## src/rtl/uart_pkg.sv

```systemverilog
// ---------------------------------------------------------------------------
// uart_pkg -- shared UART definitions.
//
// Holds the frame format constants, the default clock/line-rate constants
// and the transmit FSM state encoding used by the UART blocks.
// ---------------------------------------------------------------------------
package uart_pkg;

  // 8N1 frame format
  localparam int DATA_BITS  = 8;
  localparam int FRAME_BITS = DATA_BITS + 2;  // start + data + stop

  // Default system clock and line rate
  localparam int DEFAULT_SYS_CLK_FREQ = 12_000_000;
  localparam int DEFAULT_BAUD_RATE    = 9600;

  // Transmit FSM state encoding
  typedef enum logic [1:0] {
    TX_IDLE  = 2'd0,
    TX_START = 2'd1,
    TX_DATA  = 2'd2,
    TX_STOP  = 2'd3
  } tx_state_e;

  // Clock cycles per bit, integer division
  function automatic int clks_per_bit(input int sys_clk_freq, input int baud_rate);
    return sys_clk_freq / baud_rate;
  endfunction

endpackage : uart_pkg

```

## src/rtl/uart_sync_fifo.sv

```systemverilog
// ---------------------------------------------------------------------------
// uart_sync_fifo -- single-clock FIFO with first-word fall-through read.
//
// Parameters:
//   DEPTH  entries, power of two, >= 2
//   WIDTH  bits per entry
// Ports:
//   clk, rst_n   clock, asynchronous active-low reset
//   push, wdata  write request and data; ignored while full
//   pop          read request; ignored while empty
//   rdata        head entry, valid whenever empty is low
//   full, empty  occupancy flags
//   level        entries currently stored (0..DEPTH)
//
// A push while full is refused even if a pop happens in the same cycle.
// ---------------------------------------------------------------------------
module uart_sync_fifo #(
  parameter int DEPTH = 8,
  parameter int WIDTH = 8
) (
  input  logic                     clk,
  input  logic                     rst_n,
  input  logic                     push,
  input  logic                     pop,
  input  logic [WIDTH-1:0]         wdata,
  output logic [WIDTH-1:0]         rdata,
  output logic                     full,
  output logic                     empty,
  output logic [$clog2(DEPTH):0]   level
);

  localparam int AW = $clog2(DEPTH);
  localparam logic [AW:0] FULL_LEVEL = DEPTH[AW:0];

  logic [WIDTH-1:0] mem [DEPTH];
  logic [AW-1:0]    wr_ptr;
  logic [AW-1:0]    rd_ptr;
  logic             do_push;
  logic             do_pop;

  assign full    = (level == FULL_LEVEL);
  assign empty   = (level == '0);
  assign do_push = push && !full;
  assign do_pop  = pop && !empty;
  assign rdata   = mem[rd_ptr];

  // NOTE: storage array has no reset; only pointers and level define what is
  // valid, so resetting the contents would add logic for no behavioural gain.
  always_ff @(posedge clk) begin
    if (do_push) begin
      mem[wr_ptr] <= wdata;
    end
  end

  // Pointers are exactly AW bits wide, so they wrap modulo DEPTH naturally.
  always_ff @(posedge clk or negedge rst_n) begin
    if (!rst_n) begin
      wr_ptr <= '0;
      rd_ptr <= '0;
      level  <= '0;
    end else begin
      if (do_push) wr_ptr <= wr_ptr + 1'b1;
      if (do_pop)  rd_ptr <= rd_ptr + 1'b1;
      case ({do_push, do_pop})
        2'b10:   level <= level + 1'b1;
        2'b01:   level <= level - 1'b1;
        default: level <= level;
      endcase
    end
  end

endmodule : uart_sync_fifo

```

## src/rtl/uart_tx_fifo.sv

```systemverilog
// ---------------------------------------------------------------------------
// uart_tx_fifo -- 8N1 UART transmitter fed by a byte FIFO.
//
// Parameters:
//   SYS_CLK_FREQ  system clock in Hz
//   BAUD_RATE     line rate in bit/s
//   FIFO_DEPTH    queue depth in bytes, power of two, >= 2
// Ports:
//   clk, rst_n       clock, asynchronous active-low reset
//   in_valid/in_byte byte offered; taken when in_ready is high
//   in_ready         queue has room this cycle
//   tx               registered serial line, idle high
//   is_transmitting  high while a frame is on the line
//   fifo_level       bytes queued (not counting the one being sent)
//
// A byte pushed into an empty queue while idle reaches the line as a start
// bit two cycles after the accepting edge. Queued bytes go out back to back.
// ---------------------------------------------------------------------------
module uart_tx_fifo
  import uart_pkg::*;
#(
  parameter int SYS_CLK_FREQ = DEFAULT_SYS_CLK_FREQ,
  parameter int BAUD_RATE    = DEFAULT_BAUD_RATE,
  parameter int FIFO_DEPTH   = 8
) (
  input  logic                          clk,
  input  logic                          rst_n,
  input  logic                          in_valid,
  input  logic [7:0]                    in_byte,
  output logic                          in_ready,
  output logic                          tx,
  output logic                          is_transmitting,
  output logic [$clog2(FIFO_DEPTH):0]   fifo_level
);

  localparam int CLKS_PER_BIT = clks_per_bit(SYS_CLK_FREQ, BAUD_RATE);
  localparam int CW           = $clog2(CLKS_PER_BIT + 1);
  localparam logic [CW-1:0] LAST_CLK = CW'(CLKS_PER_BIT - 1);

  tx_state_e     state;
  logic [CW-1:0] clk_cnt;
  logic [2:0]    bit_idx;
  logic [7:0]    shreg;
  logic          launch;
  logic          bit_done;
  logic          start_frame;

  logic          fifo_full;
  logic          fifo_empty;
  logic [7:0]    fifo_rdata;

  uart_sync_fifo #(
    .DEPTH (FIFO_DEPTH),
    .WIDTH (8)
  ) u_fifo (
    .clk   (clk),
    .rst_n (rst_n),
    .push  (in_valid && in_ready),
    .pop   (start_frame),
    .wdata (in_byte),
    .rdata (fifo_rdata),
    .full  (fifo_full),
    .empty (fifo_empty),
    .level (fifo_level)
  );

  assign in_ready = !fifo_full;
  assign bit_done = (clk_cnt == LAST_CLK);

  // From IDLE a frame is launched one cycle after the queue is seen
  // non-empty (launch), giving a fixed two-cycle push-to-start latency.
  // At the end of a stop bit the next byte is launched immediately.
  assign start_frame = !fifo_empty &&
                       (((state == TX_IDLE) && launch) ||
                        ((state == TX_STOP) && bit_done));

  // tx and is_transmitting are assigned together with the state transition,
  // so the line changes on the same edge the FSM enters each state.
  // NOTE: all state here updates with non-blocking assignments so every
  // register sees the pre-edge values of the others, regardless of order.
  always_ff @(posedge clk or negedge rst_n) begin
    if (!rst_n) begin
      state           <= TX_IDLE;
      clk_cnt         <= '0;
      bit_idx         <= '0;
      shreg           <= '0;
      launch          <= 1'b0;
      tx              <= 1'b1;
      is_transmitting <= 1'b0;
    end else begin
      case (state)
        TX_IDLE: begin
          clk_cnt <= '0;
          bit_idx <= '0;
          if (start_frame) begin
            state           <= TX_START;
            shreg           <= fifo_rdata;
            launch          <= 1'b0;
            tx              <= 1'b0;
            is_transmitting <= 1'b1;
          end else begin
            launch          <= !fifo_empty;
            tx              <= 1'b1;
            is_transmitting <= 1'b0;
          end
        end

        TX_START: begin
          if (bit_done) begin
            clk_cnt <= '0;
            state   <= TX_DATA;
            tx      <= shreg[0];
          end else begin
            clk_cnt <= clk_cnt + CW'(1);
          end
        end

        TX_DATA: begin
          if (bit_done) begin
            clk_cnt <= '0;
            bit_idx <= bit_idx + 3'd1;  // wraps 7 -> 0 on the way to STOP
            if (bit_idx == 3'd7) begin
              state <= TX_STOP;
              tx    <= 1'b1;
            end else begin
              tx    <= shreg[1];
              shreg <= {1'b0, shreg[7:1]};
            end
          end else begin
            clk_cnt <= clk_cnt + CW'(1);
          end
        end

        TX_STOP: begin
          if (bit_done) begin
            clk_cnt <= '0;
            if (start_frame) begin
              state <= TX_START;
              shreg <= fifo_rdata;
              tx    <= 1'b0;
            end else begin
              state           <= TX_IDLE;
              tx              <= 1'b1;
              is_transmitting <= 1'b0;
            end
          end else begin
            clk_cnt <= clk_cnt + CW'(1);
          end
        end

        default: begin
          state           <= TX_IDLE;
          tx              <= 1'b1;
          is_transmitting <= 1'b0;
        end
      endcase
    end
  end

endmodule : uart_tx_fifo

```

## config.mk

```make
export PLATFORM = asap7
export DESIGN_NAME = uart_tx_fifo
export DESIGN_NICKNAME = d
export VERILOG_FILES = /design/src/rtl/uart_pkg.sv /design/src/rtl/uart_sync_fifo.sv /design/src/rtl/uart_tx_fifo.sv
export SDC_FILE = /design/constraint.sdc
export NUM_CORES = 1
export LEC_CHECK = 0
export ABC_AREA = 1
export BUFFER_PORTS_ARGS = -buffer_cell BUFx2_ASAP7_75t_R
export CAP_MARGIN = 20
export CELL_PAD_IN_SITES_DETAIL_PLACEMENT = 0
export CELL_PAD_IN_SITES_GLOBAL_PLACEMENT = 1
export CORE_MARGIN = 1
export CORE_UTILIZATION = 54
export CORNER = TC
export DETAILED_ROUTE_END_ITERATION = 7
export GPL_ROUTABILITY_DRIVEN = 0
export PLACE_DENSITY = 0.89
export SYNTH_ARGS = -nofsm -noshare
export SYNTH_HDL_FRONTEND = slang
export SYNTH_SLANG_ARGS = --single-unit
```

## constraint.sdc

```tcl
# times in ps, capacitances in fF
create_clock -name clk -period 639 [get_ports clk]
set_clock_uncertainty 20 [all_clocks]
set_input_delay 31.95 -clock clk [delete_from_list [all_inputs] [get_ports clk]]
set_output_delay 31.95 -clock clk [all_outputs]
set_load 5 [all_outputs]
```

==> flow_summary.json <==
{
  "crit_path_end_kind": "flop",
  "worst_slew_pin_slew_ps": 164,
  "status": "completed",
  "drt-wirelength-per-cell_um": 1.68,
  "antennaDiodeCount": 0,
  "grt_pass1_wl_mm": 2.13,
  "clk_latency_ps": 68,
  "cts_root_buffer": "BUFx4",
  "synth-warning-count": 1,
  "netlist.top_cell.by_area": "DFFHQNx1",
  "first_pass_iters": 4,
  "hpwl_um": 853,
  "ff2ff_setup_slack_ps": 197,
  "yosysUniqueCellTypes": 32,
  "cts_buffers": 9,
  "grt_pass1_vias": 4699,
  "synth_async_sr_flop_share": 0.366,
  "slew_headroom": 0.487,
  "cp_slowest_cell": "DFFASRHQNx1",
  "startpoint_type": "flop",
  "io_buffers": 17,
  "ir_drop_uv": 2940,
  "report.power.total_mw": 1.06,
  "num_rows": 44,
  "drt_iter0_markers": 96,
  "min_period_ps": 442,
  "grt_overflow_total": 0,
  "crit_chain": "NOR2x1 > NAND3x1 > AOI21x1 > NAND2x1 > INVx1 > FAx1 > XOR2x2 > INVx1 > NOR2x1 > NOR2x1 > NAND2x1",
  "route.vias.total": 4852,
  "cp_top_family": "simple AND/OR/NAND/NOR gates",
  "critPathBufInv": 2,
  "hold_violations": 0,
  "fp.coreArea_um2": 142,
  "clkTransAtPathRegs_ps": 32,
  "power.leakage_nw": 57.3,
  "synth_top_flop_cell": "DFFHQNx1",
  "cp.required_ps": 669,
  "ant_nets": 0,
  "syn_avg_cell_area_um2": 0.132,
  "synthTopCellsByCount": "NOR2x1 (89), AO21x1 (75), INVx1 (72), DFFHQNx1 (64), NAND2x1 (41)",
  "hp-class": "in2reg",
  "yosysTopAreaCellShare": 0.239,
  "die_y_um": 14.0,
  "cp_max_fo": 17,
  "cpMostUsedCell": "NOR2x1",
  "layout-drive-gt1-share": 0.165,
  "grt_use_total": 0.0838,
  "routed_wl_mm": 1.25,
  "initial_utilization": 0.548,
  "setup_viol": 0,
  "ys_seq_area_frac": 0.419,
  "via_per_inst": 6.52,
  "fp.dieW_um": 14.0,
  "fin_crit_sh": 0.691,
  "cts_tree": "built",
  "syn_inst": 591,
  "postCtsSetupRepairBufs": 0,
  "fp.dieArea_um2": 197,
  "n_fill_cell": 762,
  "yosys-top-cells-area": "DFFHQNx1 (24%), DFFASRHQNx1 (18%), NOR2x1 (10%), AO21x1 (8.4%), AOI21x1 (6.0%)",
  "drc": 0,
  "nets": 663,
  "crit_type": "reg2reg",
  "ys_ff_latch": 101,
  "netlist_area_um2": 78.0,
  "final.setup.tns_ps": 0,
  "cap_violations": 0,
  "ctsResizeCount": 0,
  "cts.sinks": 101,
  "cp.arrival_ps": 472,
  "ios": 18,
  "dp.cells": 704,
  "htree_levels": 3,
  "slew_viol_final": 0,
  "fmax_ghz": 2.26,
  "critical_path.max_stage_delay_ps": 119,
  "synth_most_common_cell": "NOR2x1",
  "grt_max_degree": 62,
  "rsz0062_at_grt": "false",
  "area_growth_syn_to_layout_pct": 8.00,
  "power_density_nw_per_um2": 12600,
  "stdcell_count": 744,
  "clk_path_buf_depth": 2
}
==> registers in the layout (all words and copies together), names as in the netlist <==
| register | count |
|---|---|
| u_fifo.mem | 64 |
| clk_cnt | 11 |
| shreg | 8 |
| u_fifo.level | 4 |
| bit_idx | 3 |
| u_fifo.rd_ptr | 3 |
| u_fifo.wr_ptr | 3 |
| state | 2 |
| is_transmitting | 1 |
| launch | 1 |
| tx | 1 |
==> metrics by stage <==
step | worst slack, ps | util | hold slack [ps] | area [µm²]
floorplan | 253 | - | -14.7 | 79.6
global placement | 213 | 0.562 | 38.3 | 80.1
detailed placement | 200 | 0.562 | 38.8 | 80.1
CTS | 197 | 0.592 | 3.18 | 84.3
global route | 174 | 0.592 | 1.77 | 84.3
finish | 197 | 0.592 | 5.15 | 84.3
==> power breakdown <==
group | leakage [nW] | internal, mW | switching (mW) | total (mW)
clock | 2.65 | 0.0497 | 0.0690 | 0.119
sequential | 20.9 | 0.341 | 0.0824 | 0.423
combinational | 33.7 | 0.232 | 0.286 | 0.518
total | 57.3 | 0.623 | 0.437 | 1.06
==> repair_timing <==
action                                 in CTS  in global routing
endpoints found under the hold margin     103                  0
hold buffers                               24                  0
setup endpoints to repair                   0                  0
==> kinds of logic after synthesis <==
family | Yosys count | synth area share
other | 1 | 0.000560
XOR/XNOR | 9 | 0.0185
AO/OA/AOI/OAI | 168 | 0.221
flip-flops | 101 | 0.419
buffers and inverters | 106 | 0.0895
AND/OR/NAND/NOR | 205 | 0.249
adder cells (fa/ha/maj) | 1 | 0.00262
==> layout make-up <==
cell class | count | area, µm² | area share
clock inverters | 5 | 0.991 | 0.0118
flip-flops and latches | 101 | 32.7 | 0.388
repair buffers | 43 | 3.22 | 0.0382
inverters | 76 | 3.40 | 0.0403
multi-input cells | 383 | 38.3 | 0.455
well taps | 88 | 2.57 | 0.0304
tie cells | 37 | 1.62 | 0.0192
clock buffers | 11 | 1.47 | 0.0175
==> final timing paths <==
kind	endpoint	cells past startpoint	start
max	u_fifo.level[2]	11	state[0]
min	u_fifo.mem[7][2]	4	in_byte[2]
max reg2reg	u_fifo.level[2]	11	state[0]
min reg2reg	bit_idx[2]	1	bit_idx[2]
max in group asynchronous	u_fifo.wr_ptr[1]	6	rst_n
min in group asynchronous	tx	6	rst_n
==> layout by cell type, fill, tap and decap left out, drive strengths merged, types with 25 or more instances in the layout <==
cell        n
AND3       25
AO21       83
AOI21      40
BUF        54
DFFASRHQN  37
DFFHQN     64
INV        79
NAND2      44
NOR2       92
OAI21      35
TIEHI      37
==> routing by layer <==
layer | routed length [µm] | track usage
M7 | 0 | 0
M6 | 0 | 0
M5 | 27 | 0.0255
M4 | 70 | 0.0167
M2 | 487 | 0.183
M3 | 662 | 0.180
==> worst reg2reg max path, stage delays in order (launching register included) <==
cell and delay (ps):
DFFASRHQNx1 119, NOR2x1 36, NAND3x1 36, AOI21x1 33, NAND2x1 48, INVx1 23, FAx1 28, XOR2x2 32
INVx1 10, NOR2x1 13, NOR2x1 14, NAND2x1 13
Note: power is estimated with default switching activity, not from simulation.
